Note: the PDK is modified. The flow below ran on IHP SG13G2 with a modified .lib file, in which the cells' delays, pin capacitances and power were randomly rescaled. The results are therefore not those of the original IHP SG13G2. The other PDK files (.lef, .gds, wire RC) are unchanged.

$ cat config.mk
export PLATFORM = ihp-sg13g2
export DESIGN_NAME = mem_port_arbiter
export DESIGN_NICKNAME = d
export VERILOG_FILES = /design/src/rtl/mem_port_arbiter.sv
export SDC_FILE = /design/constraint.sdc
export NUM_CORES = 1
export LEC_CHECK = 0
export BUFFER_PORTS_ARGS = -buffer_cell sg13g2_buf_2
export CAP_MARGIN = 20
export CELL_PAD_IN_SITES_DETAIL_PLACEMENT = 2
export CELL_PAD_IN_SITES_GLOBAL_PLACEMENT = 2
export CORE_UTILIZATION = 12
export CTS_CLUSTER_DIAMETER = 100
export DETAILED_ROUTE_END_ITERATION = 10
export LIB_FILES = /design/modified/sg13g2_stdcell_typ_1p20V_25C.lib
export PLACE_DENSITY = 0.81
export SLEW_MARGIN = 10
export SYNTH_ARGS = -nofsm -noshare
export SYNTH_HDL_FRONTEND = slang
export SYNTH_SLANG_ARGS = --single-unit
$ cat constraint.sdc
create_clock -name clk -period 2.3 [get_ports clk]
set_input_delay 0.345 -clock clk [delete_from_list [all_inputs] [get_ports clk]]
set_output_delay 0.345 -clock clk [all_outputs]
set_load 0.01 [all_outputs]
$ cat src/rtl/mem_port_arbiter.sv
// Single-port RAM arbiter between instruction fetch and data (LDR/STR) paths, with 1-cycle tagged read return.
// Optional fetch starvation guard enabled by defining ARB_STARVE_GUARD_EN.
module mem_port_arbiter #(
    parameter int ADDR_W         = 11,
    parameter int DATA_W         = 32,
    parameter int MAX_DATA_BURST = 4
) (
    input  logic              clk,
    input  logic              rst,
    input  logic              if_req,
    input  logic [ADDR_W-1:0] if_addr,
    output logic              if_gnt,
    output logic              if_rvalid,
    output logic [DATA_W-1:0] if_rdata,
    input  logic              d_req,
    input  logic              d_we,
    input  logic [ADDR_W-1:0] d_addr,
    input  logic [DATA_W-1:0] d_wdata,
    output logic              d_gnt,
    output logic              d_rvalid,
    output logic [DATA_W-1:0] d_rdata,
    output logic              ram_en,
    output logic              ram_we,
    output logic [ADDR_W-1:0] ram_addr,
    output logic [DATA_W-1:0] ram_wdata,
    input  logic [DATA_W-1:0] ram_rdata
);

    typedef enum logic {
        ST_INIT = 1'b0,
        ST_RUN  = 1'b1
    } state_t;

    state_t r_state;
    state_t w_state_next;
    logic   w_run;
    logic   w_force_if;
    logic   r_rd_pend;
    logic   r_rd_owner;

    if (MAX_DATA_BURST < 1) begin : g_param_check
        $error("MAX_DATA_BURST must be at least 1");
    end

    // NOTE: state lives in always_ff with non-blocking assignments so every flop samples pre-edge values.
    always_ff @(posedge clk) begin
        if (rst) r_state <= ST_INIT;
        else     r_state <= w_state_next;
    end

    // NOTE: every always_comb output gets a default first, so no path can infer a latch.
    always_comb begin
        w_state_next = r_state;
        case (r_state)
            ST_INIT: w_state_next = ST_RUN;
            ST_RUN:  w_state_next = ST_RUN;
            default: w_state_next = ST_INIT;
        endcase
    end

    // Grants are gated by rst so nothing is accepted while reset is held.
    assign w_run = (r_state == ST_RUN) && !rst;

`ifdef ARB_STARVE_GUARD_EN
    localparam int                CNT_W   = $clog2(MAX_DATA_BURST + 1);
    localparam logic [CNT_W-1:0]  CNT_MAX = CNT_W'(MAX_DATA_BURST);

    logic [CNT_W-1:0] r_starve_cnt;

    assign w_force_if = if_req && (r_starve_cnt == CNT_MAX);

    always_ff @(posedge clk) begin
        if (rst || if_gnt || !if_req) r_starve_cnt <= '0;
        else if (d_gnt)               r_starve_cnt <= r_starve_cnt + CNT_W'(1);
    end
`else
    assign w_force_if = 1'b0;
`endif

    always_comb begin
        if_gnt    = 1'b0;
        d_gnt     = 1'b0;
        ram_en    = 1'b0;
        ram_we    = 1'b0;
        ram_addr  = '0;
        ram_wdata = '0;
        if (w_run) begin
            if (d_req && !w_force_if) d_gnt  = 1'b1;
            else if (if_req)          if_gnt = 1'b1;
        end
        if (d_gnt) begin
            ram_en    = 1'b1;
            ram_we    = d_we;
            ram_addr  = d_addr;
            ram_wdata = d_wdata;
        end else if (if_gnt) begin
            ram_en    = 1'b1;
            ram_addr  = if_addr;
        end
    end

    // Read tag: which requester owns the RAM output arriving next cycle.
    always_ff @(posedge clk) begin
        if (rst) begin
            r_rd_pend  <= 1'b0;
            r_rd_owner <= 1'b0;
        end else begin
            r_rd_pend  <= if_gnt || (d_gnt && !d_we);
            r_rd_owner <= d_gnt;
        end
    end

    // A read outstanding when rst rises is dropped in that same cycle.
    assign if_rvalid = r_rd_pend && !r_rd_owner && !rst;
    assign d_rvalid  = r_rd_pend &&  r_rd_owner && !rst;
    assign if_rdata  = ram_rdata;
    assign d_rdata   = ram_rdata;

endmodule

$ cat ihp-sg13g2_excerpts/config.mk
# Excerpt of ihp-sg13g2/config.mk
# A value set with ?= is a default, which the design's own settings replace.
export DONT_USE_CELLS += \
sg13g2_lgcp_1 \
sg13g2_sighold \
sg13g2_slgcp_1 \
sg13g2_dfrbp_2
export IO_PLACER_V ?= Metal2
export IO_PLACER_H ?= Metal3
export MIN_ROUTING_LAYER    ?= Metal2
export MAX_ROUTING_LAYER    ?= Metal5
$ cat ihp-sg13g2_excerpts/tech.lef
# Excerpt of ihp-sg13g2/lef/sg13g2_tech.lef
LAYER Metal1
  TYPE ROUTING ;
  DIRECTION HORIZONTAL ;
  PITCH 0.42 ;
  WIDTH 0.16 ;
END Metal1
LAYER Metal2
  TYPE ROUTING ;
  DIRECTION VERTICAL ;
  PITCH 0.48 ;
  WIDTH 0.20 ;
END Metal2
LAYER Metal3
  TYPE ROUTING ;
  DIRECTION HORIZONTAL ;
  PITCH 0.42 ;
  WIDTH 0.20 ;
END Metal3
LAYER Metal4
  TYPE ROUTING ;
  DIRECTION VERTICAL ;
  PITCH 0.48 ;
  WIDTH 0.20 ;
END Metal4
LAYER Metal5
  TYPE ROUTING ;
  DIRECTION HORIZONTAL ;
  PITCH 0.42 ;
  WIDTH 0.20 ;
END Metal5
# Excerpt of ihp-sg13g2/lef/sg13g2_stdcell.lef
SITE CoreSite
  CLASS CORE ;
  SIZE 0.48 BY 3.78 ;
END CoreSite
$ cat ihp-sg13g2_excerpts/setRC.tcl
# Excerpt of ihp-sg13g2/setRC.tcl
# Resistance in kohm and capacitance in pF, per um of wire. Final timing uses extracted values instead.
set_layer_rc -layer Metal2 -resistance 2.53519E-03 -capacitance 1.69121E-04
set_layer_rc -layer Metal3 -resistance 1.54329E-03 -capacitance 1.82832E-04
set_layer_rc -layer Metal4 -resistance 6.31424E-04 -capacitance 1.66454E-04
set_layer_rc -layer Metal5 -resistance 6.84051E-04 -capacitance 8.57431E-05
set_wire_rc -signal -resistance 2.07259E-03 -capacitance 1.73072E-04
set_wire_rc -clock -resistance 2.48603E-03 -capacitance 1.44812E-04
$ cat ihp-sg13g2_excerpts/modified/cells.lib
/* modified .lib: these are not the original PDK's values */
/* An excerpt, not the whole library; the values are the modified ones that the flow read. It holds,
   for a selection of cell families, the type with the most total area after synthesis of the first
   run. Some cells of the worst setup path after layout of the first run are included. Some of that
   path's arcs have their delay table, with only the index points near the path's slews and loads.
   Further tables are examples, with their first few index points only. Other cells, attributes and
   tables are omitted. */
/* /design/modified/sg13g2_stdcell_typ_1p20V_25C.lib (modified) */
library (sg13g2_stdcell_typ_1p20V_25C) {
  delay_model : table_lookup;
  capacitive_load_unit (1,pf);
  leakage_power_unit : "1pW";
  time_unit : "1ns";
  voltage_unit : "1V";
  input_threshold_pct_fall : 50;
  input_threshold_pct_rise : 50;
  nom_voltage : 1.2;
  output_threshold_pct_fall : 50;
  output_threshold_pct_rise : 50;
  slew_lower_threshold_pct_fall : 20;
  slew_lower_threshold_pct_rise : 20;
  slew_upper_threshold_pct_fall : 80;
  slew_upper_threshold_pct_rise : 80;
  power_lut_template (POWER_7x7ds1) {
    variable_1 : input_transition_time;
    variable_2 : total_output_net_capacitance;
  }
  lu_table_template (TIMING_DELAY_7x7ds1) {
    variable_1 : input_net_transition;
    variable_2 : total_output_net_capacitance;
  }
  cell (sg13g2_a21oi_1) {
    area : 9.072;
    cell_leakage_power : 58.3833;
    pin (Y) {
      direction : "output";
      function : "!((A1*A2)+B1)";
      max_capacitance : 0.3;
      timing () {
        related_pin : "A1";
        timing_sense : negative_unate;
        timing_type : combinational;
        cell_rise (TIMING_DELAY_7x7ds1) {
          index_1 ("0.0186, 0.0966");
          index_2 ("0.001, 0.0234");
          values ( \
            "0.0581686, 0.221592", \
            "0.0900833, 0.261841" \
          );
        }
      }
    }
    pin (A1) {
      direction : "input";
      capacitance : 0.00331531;
      rise_capacitance : 0.00328451;
      fall_capacitance : 0.00334611;
    }
    pin (A2) {
      direction : "input";
      capacitance : 0.00335444;
      rise_capacitance : 0.0034054;
      fall_capacitance : 0.00330348;
    }
    pin (B1) {
      direction : "input";
      capacitance : 0.00316612;
      rise_capacitance : 0.00324368;
      fall_capacitance : 0.00308857;
    }
  }
  cell (sg13g2_and3_1) {
    area : 12.7008;
    cell_leakage_power : 55.7316;
    pin (X) {
      direction : "output";
      function : "(A*B*C)";
      max_capacitance : 0.3;
      timing () {
        related_pin : "A";
        timing_sense : positive_unate;
        timing_type : combinational;
        cell_rise (TIMING_DELAY_7x7ds1) {
          index_1 ("0.0186, 0.0966, 0.174");
          index_2 ("0.001, 0.0234");
          values ( \
            "0.106981, 0.196955", \
            "0.144823, 0.235403", \
            "0.17237, 0.264777" \
          );
        }
      }
    }
    pin (A) {
      direction : "input";
      capacitance : 0.00248501;
      rise_capacitance : 0.00247803;
      fall_capacitance : 0.00249197;
    }
    pin (B) {
      direction : "input";
      capacitance : 0.00246412;
      rise_capacitance : 0.0025054;
      fall_capacitance : 0.00242284;
    }
    pin (C) {
      direction : "input";
      capacitance : 0.00247203;
      rise_capacitance : 0.00252508;
      fall_capacitance : 0.00241898;
    }
  }
  cell (sg13g2_buf_1) {
    area : 7.2576;
    cell_leakage_power : 71.7061;
    pin (X) {
      direction : "output";
      function : "A";
      max_capacitance : 0.3;
      timing () {
        related_pin : "A";
        timing_sense : positive_unate;
        timing_type : combinational;
        cell_fall (TIMING_DELAY_7x7ds1) {
          index_1 ("0.0186, 0.0966");
          index_2 ("0.039, 0.0648");
          values ( \
            "0.232722, 0.326274", \
            "0.288649, 0.382276" \
          );
        }
      }
      internal_power () {
        related_pin : "A";
        rise_power (POWER_7x7ds1) {
          index_1 ("0.0186, 0.0966, 0.174");
          index_2 ("0.001, 0.0234");
          values ( \
            "0.00445725, 0.00477705", \
            "0.00424558, 0.00450771", \
            "0.00427521, 0.0044675" \
          );
        }
      }
    }
    pin (A) {
      direction : "input";
      capacitance : 0.00237656;
      rise_capacitance : 0.00240737;
      fall_capacitance : 0.00234575;
    }
  }
  cell (sg13g2_buf_4) {
    area : 14.5152;
    pin (X) {
      direction : "output";
      function : "A";
      max_capacitance : 1.2;
      timing () {
        related_pin : "A";
        timing_sense : positive_unate;
        timing_type : combinational;
        cell_fall (TIMING_DELAY_7x7ds1) {
          index_1 ("0.0966, 0.174, 0.3294");
          index_2 ("0.001, 0.0936, 0.156");
          values ( \
            "0.162748, 0.26904, 0.327019", \
            "0.202976, 0.312668, 0.370595", \
            "0.26022, 0.377808, 0.435935" \
          );
        }
      }
    }
    pin (A) {
      direction : "input";
      capacitance : 0.00388726;
      rise_capacitance : 0.00405216;
      fall_capacitance : 0.00372237;
    }
  }
  cell (sg13g2_dfrbpq_1) {
    area : 48.9888;
    cell_leakage_power : 234.837;
    pin (Q) {
      direction : "output";
      function : "IQ";
      max_capacitance : 0.3;
      timing () {
        related_pin : "CLK";
        timing_sense : non_unate;
        timing_type : rising_edge;
        cell_rise (TIMING_DELAY_7x7ds1) {
          index_1 ("0.0186, 0.0966");
          index_2 ("0.001, 0.0234");
          values ( \
            "0.175069, 0.248143", \
            "0.217149, 0.290866" \
          );
        }
      }
    }
    pin (CLK) {
      direction : "input";
      capacitance : 0.0026312;
      rise_capacitance : 0.00282088;
      fall_capacitance : 0.00240989;
    }
    pin (D) {
      direction : "input";
      capacitance : 0.00134864;
      rise_capacitance : 0.00133905;
      fall_capacitance : 0.00135823;
    }
    pin (RESET_B) {
      direction : "input";
      capacitance : 0.00483233;
      rise_capacitance : 0.00484176;
      fall_capacitance : 0.00482446;
    }
    ff (IQ,IQN) {
      clear : "RESET_B'";
      clocked_on : "CLK";
      next_state : "D";
    }
  }
  cell (sg13g2_inv_1) {
    area : 5.4432;
    cell_leakage_power : 23.3112;
    pin (Y) {
      direction : "output";
      function : "!(A)";
      max_capacitance : 0.3;
      timing () {
        related_pin : "A";
        timing_sense : negative_unate;
        timing_type : combinational;
        cell_rise (TIMING_DELAY_7x7ds1) {
          index_1 ("0.0186, 0.0966, 0.174");
          index_2 ("0.001, 0.0234, 0.039");
          values ( \
            "0.0193308, 0.0798031, 0.120449", \
            "0.0374434, 0.119736, 0.162001", \
            "0.0464917, 0.151368, 0.198563" \
          );
        }
      }
      internal_power () {
        related_pin : "A";
        rise_power (POWER_7x7ds1) {
          index_1 ("0.0186, 0.0966, 0.174");
          index_2 ("0.001, 0.0234");
          values ( \
            "0.000865471, 0.00111294", \
            "0.000865214, 0.000975184", \
            "0.000969798, 0.000943435" \
          );
        }
      }
    }
    pin (A) {
      direction : "input";
      capacitance : 0.00252336;
      rise_capacitance : 0.0025689;
      fall_capacitance : 0.00247782;
    }
  }
  cell (sg13g2_nand3b_1) {
    area : 12.7008;
    cell_leakage_power : 75.3334;
    pin (Y) {
      direction : "output";
      function : "!(!A_N*B*C)";
      max_capacitance : 0.3;
      timing () {
        related_pin : "B";
        timing_sense : negative_unate;
        timing_type : combinational;
        cell_fall (TIMING_DELAY_7x7ds1) {
          index_1 ("0.0966, 0.174");
          index_2 ("0.001, 0.0234");
          values ( \
            "0.0777868, 0.216901", \
            "0.0940953, 0.246758" \
          );
        }
      }
    }
    pin (A_N) {
      direction : "input";
      capacitance : 0.00244482;
      rise_capacitance : 0.00247777;
      fall_capacitance : 0.00241185;
    }
    pin (B) {
      direction : "input";
      capacitance : 0.0032704;
      rise_capacitance : 0.00338667;
      fall_capacitance : 0.00315412;
    }
    pin (C) {
      direction : "input";
      capacitance : 0.00328882;
      rise_capacitance : 0.00342227;
      fall_capacitance : 0.00315538;
    }
  }
  cell (sg13g2_nor2_2) {
    area : 10.8864;
    cell_leakage_power : 77.9547;
    pin (Y) {
      direction : "output";
      function : "!(A+B)";
      max_capacitance : 0.3;
      timing () {
        related_pin : "B";
        timing_sense : negative_unate;
        timing_type : combinational;
        cell_rise (TIMING_DELAY_7x7ds1) {
          index_1 ("0.174, 0.3294");
          index_2 ("0.001, 0.0234, 0.039");
          values ( \
            "0.102541, 0.266661, 0.350501", \
            "0.126707, 0.338245, 0.440034" \
          );
        }
      }
      internal_power () {
        related_pin : "B";
        rise_power (POWER_7x7ds1) {
          index_1 ("0.0186, 0.0966");
          index_2 ("0.001, 0.0234");
          values ( \
            "0.00267157, 0.0031797", \
            "0.00264121, 0.00282216" \
          );
        }
      }
    }
    pin (A) {
      direction : "input";
      capacitance : 0.00522299;
      rise_capacitance : 0.00518184;
      fall_capacitance : 0.00526414;
    }
    pin (B) {
      direction : "input";
      capacitance : 0.00504389;
      rise_capacitance : 0.00517601;
      fall_capacitance : 0.00491176;
    }
  }
  cell (sg13g2_tiehi) {
    area : 7.2576;
    cell_leakage_power : 38.9043;
    pin (L_HI) {
      direction : "output";
      function : "1";
    }
  }
}
Results with the modified .lib:
**Word-level counts from Yosys, hierarchy flattened**

Index checks and enable logic that the tools add are counted.

- Flip-flop bits (word level): 3
- Bits of input ports: 91
- Output and inout port bits: 113
- Word-level logic and storage cells: 25

- Mux-type cells: 12
- Reductions and logical operators: 10

Operator list:

| cell | count |
|---|---|
| two-way mux 32 bit | 1 |
| two-way mux 11 bit | 2 |
| two-way mux 1 bit | 9 |
| logical AND 1 bit | 6 |
| zero test 1 bit | 3 |
| logical OR 1 bit | 1 |

**Logic depth before layout (Yosys ltp)**

Gate-level depths: netlist of the first run.

- Word-level depth: 5
- Mapped depth: 5
- Mapped depth without buffers: 2

**Worst setup path before layout of the first run**

Ideal clock, no wire load.

- Path type: input to output
- Start: input port d_req
- End: output port ram_wdata[10]
- Arrival time: 1.007 ns
- Required time: 1.955 ns
- Slack: 0.948 ns
- Cell stages on the path: 5
- Buffers on the path: 3
- Path through: buf_8 nand3b_1 buf_8 buf_16 nor2_2

- Longest elaborated chain between the ends: 3

Ends and longest elaborated chain:

| element | line | source |
|---|---|---|
| start, declared | 15 | `input logic d_req,` |
| two-way mux 1 bit | 88 | `if (d_req && !w_force_if) d_gnt = 1'b1;` |
| two-way mux 1 bit | 87 | `if (w_run) begin` |
| two-way mux 32 bit | 91 | `if (d_gnt) begin` |
| end, declared | 25 | `output logic [DATA_W-1:0] ram_wdata,` |

No other way between the ends.

**Worst setup path in the final report of the first run**

- Start: input port d_req
- End: output port ram_wdata[13]

Same word-level chain as after synthesis.

**The excerpt's cells in the synthesized netlist of the first run**

Cells by type:

| library cell | count | area (sq um) |
|---|---|---|
| buf_1 | 67 | 486.3 |
| nor2_2 | 28 | 304.8 |
| inv_1 | 38 | 206.8 |
| nand3b_1 | 12 | 152.4 |
| dfrbpq_1 | 3 | 147.0 |
| a21oi_1 | 11 | 99.8 |
| and3_1 | 1 | 12.7 |
| tiehi | 1 | 7.3 |
| other types (8) | 29 | 368.3 |
| all cells | 190 | 1785.4 |

**Cell delays on the worst setup path of the routed design of the first run**

With extracted wires. A load is pins plus wire; the timer also models wire resistance, so a delay can differ from the table's value at that load.

- Path type: input to output
- Input arrival: 0.3450 ns

Arc by arc:

| library cell | timing arc | edge in and out | input wire delay (ns) | input slew (ns) | load capacitance (pF) | arc delay (ns) | output arrival (ns) |
|---|---|---|---|---|---|---|---|
| buf_2 | A->X | rise->rise | 0.0000 | 0.0001 | 0.0253 | 0.1372 | 0.4822 |
| nand3b_1 | B->Y | rise->fall | 0.0002 | 0.0985 | 0.0200 | 0.1959 | 0.6782 |
| buf_4 | A->X | fall->fall | 0.0004 | 0.1809 | 0.0330 | 0.2432 | 0.9219 |
| buf_1 | A->X | fall->fall | 0.0007 | 0.0713 | 0.0465 | 0.2974 | 1.2200 |
| nor2_2 | B->Y | fall->rise | 0.0007 | 0.2422 | 0.0035 | 0.1338 | 1.3545 |
| buf_2 | A->X | rise->rise | 0.0000 | 0.1112 | 0.0151 | 0.1955 | 1.5501 |

- Arrival time: 1.5504 ns
- Required time: 1.9550 ns
- Slack: 0.4046 ns

Results with the modified .lib:
==> results of run 1 <==
## routing by layer
metal / GRT usage (%) / part of all wire [%] / vias to the layer above
Metal1: - / - / 592
Metal2: 8.62 / 57 / 444
Metal3: 5.11 / 42 / 11
Metal4: 0.0556 / 0.56 / 2
Metal5: 0 / 0.11 / -
## stage by stage
step                util (%)  setup slack (ns)
detailed placement      15.4             0.338
global placement        15.4             0.419
global route            15.7             0.234
CTS                     15.7             0.328
floorplan                  -             0.948
finish                  15.7             0.405
## critical path: cells and delay by family
family,cells,cell delay (ns)
simple gates,2,0.33
buf+inv,4,0.88
## layout make-up
type                            instances  area, um^2
Clock buffer                            4        52.6
Fill cell                            1136       12000
Inverter                               38         207
Multi-Input combinational cell         75         746
Sequential cell                         3         147
Tie cell                                3        21.8
Timing Repair Buffer                  118        1070
## logic make-up (layout without fill, tap and decap cells)
group	after synthesis	after routing
AOI/OAI and AO/OA	11	11
other	1	3
DFF	3	3
buffers and inverters	111	160
and+or+nand+nor	64	64
## cells in the final DEF (no fill, tap or decap)
cell        n
nand3b_1   12
nor3_1      3
buf_1       9
dfrbpq_1    3
and2_1      1
nor2_1      7
buf_4       5
and3_1      1
a21oi_1    11
buf_2     108
tiehi       3
inv_1      38
nor2_2     28
nand2b_1    1
nand2_1    11
## registers in the layout (all words and copies together) (netlist names)
register,flops
r_rd_owner,1
r_rd_pend,1
r_state,1
## report_power, final
| part | internal, mW | switching (mW) | total [mW] |
|---|---|---|---|
| sequential | 0.0542 | 0.000710 | 0.0550 |
| combinational | 0.0402 | 0.0493 | 0.0896 |
| clock | 0.0432 | 0.0180 | 0.0617 |
## worst paths after layout
check | endpoint | slack, ns | cells past startpoint
hold reg to reg | r_rd_pend | 0.54 | 2
hold / removal | r_state | 0.27 | 2
setup / recovery | ram_wdata[13] | 0.40 | 6
setup reg to reg | r_rd_pend | 1.40 | 2
==> impl_metrics.json, run 1 <==
{
  "crit_start": "d_req",
  "synth.avg_cell_area_um2": 9.40,
  "worst_path_max_delay_cell": "buf_1",
  "port_buffers": 107,
  "outcome": "completed",
  "crit_required_ns": 1.96,
  "globalplace.congestion": 0.582,
  "dr.pass1.iters": 4,
  "fin_cells": 241,
  "antenna_found_initial": 0,
  "drt_iter0_markers": 19,
  "post_drt_wl_per_cell_um": 27.4,
  "vias": 1049,
  "max_slew.worst_pin.slew_ns": 0.387,
  "dieWidth_um": 157,
  "grt_usage_pct": 3.35,
  "yosysSeqAreaShare_pct": 8.23,
  "synth.area.mux_share_pct": 0,
  "numCtsBuffers": 3,
  "dr_wl_metal3_mm": 2.80,
  "p_per_area_nw_per_um2": 92.1,
  "hold_path_startpoint": "rst",
  "synth_area_um2": 1790,
  "synth_comb_area_leader": "buffers and inverters",
  "synth_top_cells_by_area": "buf_1 27%, nor2_2 17%, inv_1 12%",
  "hold_class": "in2reg",
  "cp_max_fo": 8,
  "cp.arrival_ns": 1.55,
  "r2r-start": "r_state",
  "grt-ovfl-total": 0,
  "cts.clk_slew.worst_paths_ns": 0.04,
  "dr_wl_metal4_um": 37,
  "cts-root-buf": "buf_4",
  "grt_max_degree": 9,
  "rsz0062_at_grt": "false",
  "synth_cell_types": 16,
  "peakVddDrop_uv": 487,
  "synthCells": 190,
  "finalPower_mw": 0.206,
  "critical-path-max-stage-delay_ns": 0.30,
  "die_area_um2": 24600,
  "synth-simple-area-share_pct": 36.2,
  "start_kind": "primary input",
  "fmax_mhz": 528,
  "fin_worst_skew_ns": 0.00129,
  "htree_levels": 1,
  "cts_tree": "built",
  "dpl.cell_count": 237,
  "ctsResizeCount": 0,
  "slew_viol_final": 0,
  "ioPinCount": 204,
  "synth_xor_area_share_pct": 0,
  "synthFlopType": "dfrbpq_1",
  "clock_sinks": 3,
  "setup_viol": 0,
  "finalCritPeriodShare_pct": 82.4,
  "area_delta_synth_final_pct": 25.4,
  "slew_headroom_pct": 84.6,
  "holdBufCountCts": 0,
  "final_antenna_net_count": 0,
  "metal2_length_mm": 3.76,
  "cts.path.max_buffers": 2,
  "path_class": "in2out",
  "hold_viol": 0,
  "finalInstanceArea_um2": 2240,
  "coreArea_um2": 14200,
  "fin_tns_setup_ns": 0,
  "route.detailed.drc": 0,
  "period_minus_slack_ns": 1.90,
  "hpwlAfterDp_mm": 6.04,
  "start_util_pct": 12.5,
  "whs_ns": 0.272,
  "clk_latency_ns": 0.27,
  "grt_pass1_wl_mm": 9.17,
  "drive_above_1_share_pct": 58.5,
  "postCtsSetupRepairBufs": 0,
  "nWellTaps": 0,
  "p_leak_nw": 498,
  "synth.most_common_cell": "buf_1",
  "synth_compound_area_share_pct": 5.59,
  "num-nets-final": 333,
  "crit_path_end_kind": "output port",
  "drv_cap": 0,
  "diodes": 0,
  "synthDominantCellAreaShare_pct": 27.2,
  "rows": 31,
  "yosys_warnings": 1,
  "ys_ff_latch": 3,
  "grt_pass1_vias": 1195,
  "wirelength_mm": 6.60,
  "cpMostUsedCell": "buf_2",
  "viasPerCell": 4.35,
  "yosys.area.top_type": "buf_1",
  "drv_fanout": 0,
  "dieHeight_um": 157,
  "synth_common_cells": "67 x buf_1, 38 x inv_1, 28 x nor2_2, 12 x nand3b_1",
  "post_dp_cell_area_um2": 2190,
  "crit_chain": "buf_2, nand3b_1, buf_4, buf_1, nor2_2, buf_2"
}
No activity file was read; power rests on OpenSTA's default activity.
==> inputs of run 2 (changes only) <==
--- a/config.mk
+++ b/config.mk
@@ -5,15 +5,16 @@
 export SDC_FILE = /design/constraint.sdc
 export NUM_CORES = 1
 export LEC_CHECK = 0
+export ABC_AREA = 1
 export BUFFER_PORTS_ARGS = -buffer_cell sg13g2_buf_2
 export CAP_MARGIN = 20
 export CELL_PAD_IN_SITES_DETAIL_PLACEMENT = 2
 export CELL_PAD_IN_SITES_GLOBAL_PLACEMENT = 2
-export CORE_UTILIZATION = 12
+export CORE_UTILIZATION = 10
 export CTS_CLUSTER_DIAMETER = 100
 export DETAILED_ROUTE_END_ITERATION = 10
 export LIB_FILES = /design/modified/sg13g2_stdcell_typ_1p20V_25C.lib
-export PLACE_DENSITY = 0.81
+export PLACE_DENSITY = 0.84
 export SLEW_MARGIN = 10
 export SYNTH_ARGS = -nofsm -noshare
 export SYNTH_HDL_FRONTEND = slang
==> constraint.sdc (replaced) <==
create_clock -name clk -period 1.5 [get_ports clk]
set_input_delay 0.225 -clock clk [delete_from_list [all_inputs] [get_ports clk]]
set_output_delay 0.225 -clock clk [all_outputs]
set_load 0.01 [all_outputs]
Results with the modified .lib:
==> run 2 against run 1 <==
Synthesized cell count is the same. Sequential power up 55%. Clock power rose by 53%. Cell count rose by 2.1%. Combinational power grew 73%. Sequential share of layout area down 0.90 points. Clock skew hardly changed. First-iteration DRC count did not move. Worst hold slack worse by 0.14 ns. Non-clock buffer count rose by 2. Sequential cell count did not move. Cell area is 17% higher.
==> impl_metrics.json, run 2 <==
{
  "drv_cap": 0,
  "max_slew.worst_pin.slew_ns": 0.166,
  "dieHeight_um": 160,
  "yosysSeqAreaShare_pct": 9.46,
  "final_antenna_net_count": 0,
  "synth_common_cells": "64 x buf_1, 59 x nand2_1, 40 x inv_1, 14 x nand3_1, 5 x buf_8",
  "synth_top_cells_by_area": "buf_1 30%, nand2_1 28%, inv_1 14%",
  "peakVddDrop_uv": 235,
  "fin_tns_setup_ns": 0,
  "cts.path.max_buffers": 2,
  "hold_class": "in2reg",
  "synthFlopType": "dfrbpq_1",
  "final_common_cell": "buf_2",
  "dieWidth_um": 160,
  "cp.arrival_ns": 1.21,
  "viasPerCell": 4.30,
  "numCtsBuffers": 3,
  "diodes": 0,
  "globalplace.congestion": 0.604,
  "wirelength_mm": 6.55,
  "area_delta_synth_final_pct": 69.0,
  "hold_viol": 0,
  "path_class": "reg2out",
  "slew_viol_final": 0,
  "finalCritPeriodShare_pct": 95.7,
  "metal2_length_mm": 3.63,
  "htree_levels": 1,
  "dr_wl_metal3_mm": 2.91,
  "clock_sinks": 3,
  "synth_area_um2": 1550,
  "dr_wl_metal4_um": 4,
  "fillers": 1182,
  "synth.most_common_cell": "buf_1",
  "antenna_found_initial": 0,
  "die_area_um2": 25500,
  "cp_max_fo": 7,
  "drv_fanout": 0,
  "clk_latency_ns": 0.27,
  "ioPinCount": 204,
  "grt_max_degree": 9,
  "drt_iter0_markers": 19,
  "p_leak_nw": 524,
  "start_util_pct": 10.3,
  "rows": 32,
  "synth.avg_cell_area_um2": 8.17,
  "nWellTaps": 0,
  "drive_above_1_share_pct": 63.0,
  "cts_tree": "built",
  "rsz0062_at_grt": "true",
  "grt_pass1_vias": 1241,
  "grt_pass1_wl_mm": 9.42,
  "synthCells": 190,
  "post_drt_wl_per_cell_um": 26.6,
  "outcome": "completed",
  "reg_top3": "r_rd_owner: 1 flops, r_rd_pend: 1 flops, r_state: 1 flops",
  "p_per_area_nw_per_um2": 128,
  "synthDominantCellAreaShare_pct": 29.9,
  "mostFrequentLayoutCells": "92 x buf_2, 43 x nand2_1, 22 x inv_1",
  "route.detailed.drc": 0,
  "fmax_mhz": 696,
  "start_kind": "register",
  "finalPower_mw": 0.335,
  "cts.clk_slew.worst_paths_ns": 0.04,
  "ys_ff_latch": 3,
  "grt_usage_pct": 3.21,
  "setup_viol": 0,
  "period_minus_slack_ns": 1.44,
  "dr.pass1.iters": 2,
  "yosys.area.top_type": "buf_1",
  "vias": 1057,
  "grt-ovfl-total": 0,
  "synth_cell_types": 10,
  "dpl.cell_count": 238,
  "cts-root-buf": "buf_4",
  "crit_path_end_kind": "output port",
  "whs_ns": 0.131,
  "port_buffers": 107,
  "fin_cells": 246,
  "crit_required_ns": 1.27,
  "coreArea_um2": 15000,
  "fin_worst_skew_ns": 0.000810,
  "hpwlAfterDp_mm": 5.84,
  "num-nets-final": 338,
  "yosys_warnings": 1,
  "slew_headroom_pct": 93.4
}
run 2: cell count changes in the layout (fill, tap and decap cells not counted), sizes merged, moves of 4 or more:
cell	previous run	this run
a21oi	11	0
inv	38	42
nand2	11	59
nand3	0	14
nand3b	12	1
nor2	35	0
run 2: power breakdown:
part           switching (mW)  internal (mW)
Clock                  0.0275         0.0663
Combinational          0.0749         0.0805
Sequential            0.00141         0.0840
run 2: logic make-up (layout without fill, tap and decap cells):
group | count (synthesis) | after routing | share of synthesized area (%)
and+or+nand+nor | 74 | 74 | 36.6
other | 1 | 3 | 0.467
DFF | 3 | 3 | 9.46
buffers and inverters | 112 | 166 | 53.5
run 2: layer usage:
metal   vias to the layer above  GRT usage (%)  part of all wire (%)
Metal1                      585              -                     -
Metal2                      470           7.67                    56
Metal3                        2           5.39                    44
Metal4                        0         0.0178                 0.061
Metal5                        -              0                     0
run 2: final cells by class:
| cell class | count | area [um^2] | share of cell area [%] |
|---|---|---|---|
| timing repair buffer | 120 | 1490 | 56.7 |
| inverter | 42 | 287 | 10.9 |
| tie | 3 | 21.8 | 0.829 |
| multi-input combinational | 74 | 626 | 23.8 |
| clock buffer | 4 | 52.6 | 2.00 |
| sequential | 3 | 149 | 5.67 |
run 2: repair_timing:
item,CTS,global route
setup buffers,1,3
pin swaps,1,1
resized for setup,2,60
setup endpoints to repair,20,33
hold buffers,0,0
run 2: path summary, 6_finish.rpt:
kind,from,endpoint,slack (ns),cells past startpoint
setup / recovery,r_state,ram_wdata[24],0.06,7
hold / removal,rst,r_state,0.13,2
setup reg to reg,r_state,r_rd_pend,0.72,5
hold reg to reg,r_state,r_rd_pend,0.44,4
run 2: through the flow:
| step | setup WS, ns | area, um^2 | util (%) |
|---|---|---|---|
| 2_1_floorplan | 0.552 | 1570 | - |
| 3_3_place_gp | 0.136 | 2100 | 13.9 |
| 3_5_place_dp | 0.0753 | 2100 | 13.9 |
| 4_1_cts | 0.00794 | 2180 | 14.5 |
| 5_1_grt | -0.0438 | 2630 | 17.5 |
| 6_report | 0.0638 | 2630 | 17.5 |
run 2: worst max-delay path: stages (launching register included):
cell	delay [ns]
dfrbpq_2	0.22
nand3_1	0.13
inv_4	0.09
buf_16	0.15
buf_1	0.13
nand2_1	0.07
inv_2	0.04
buf_8	0.11
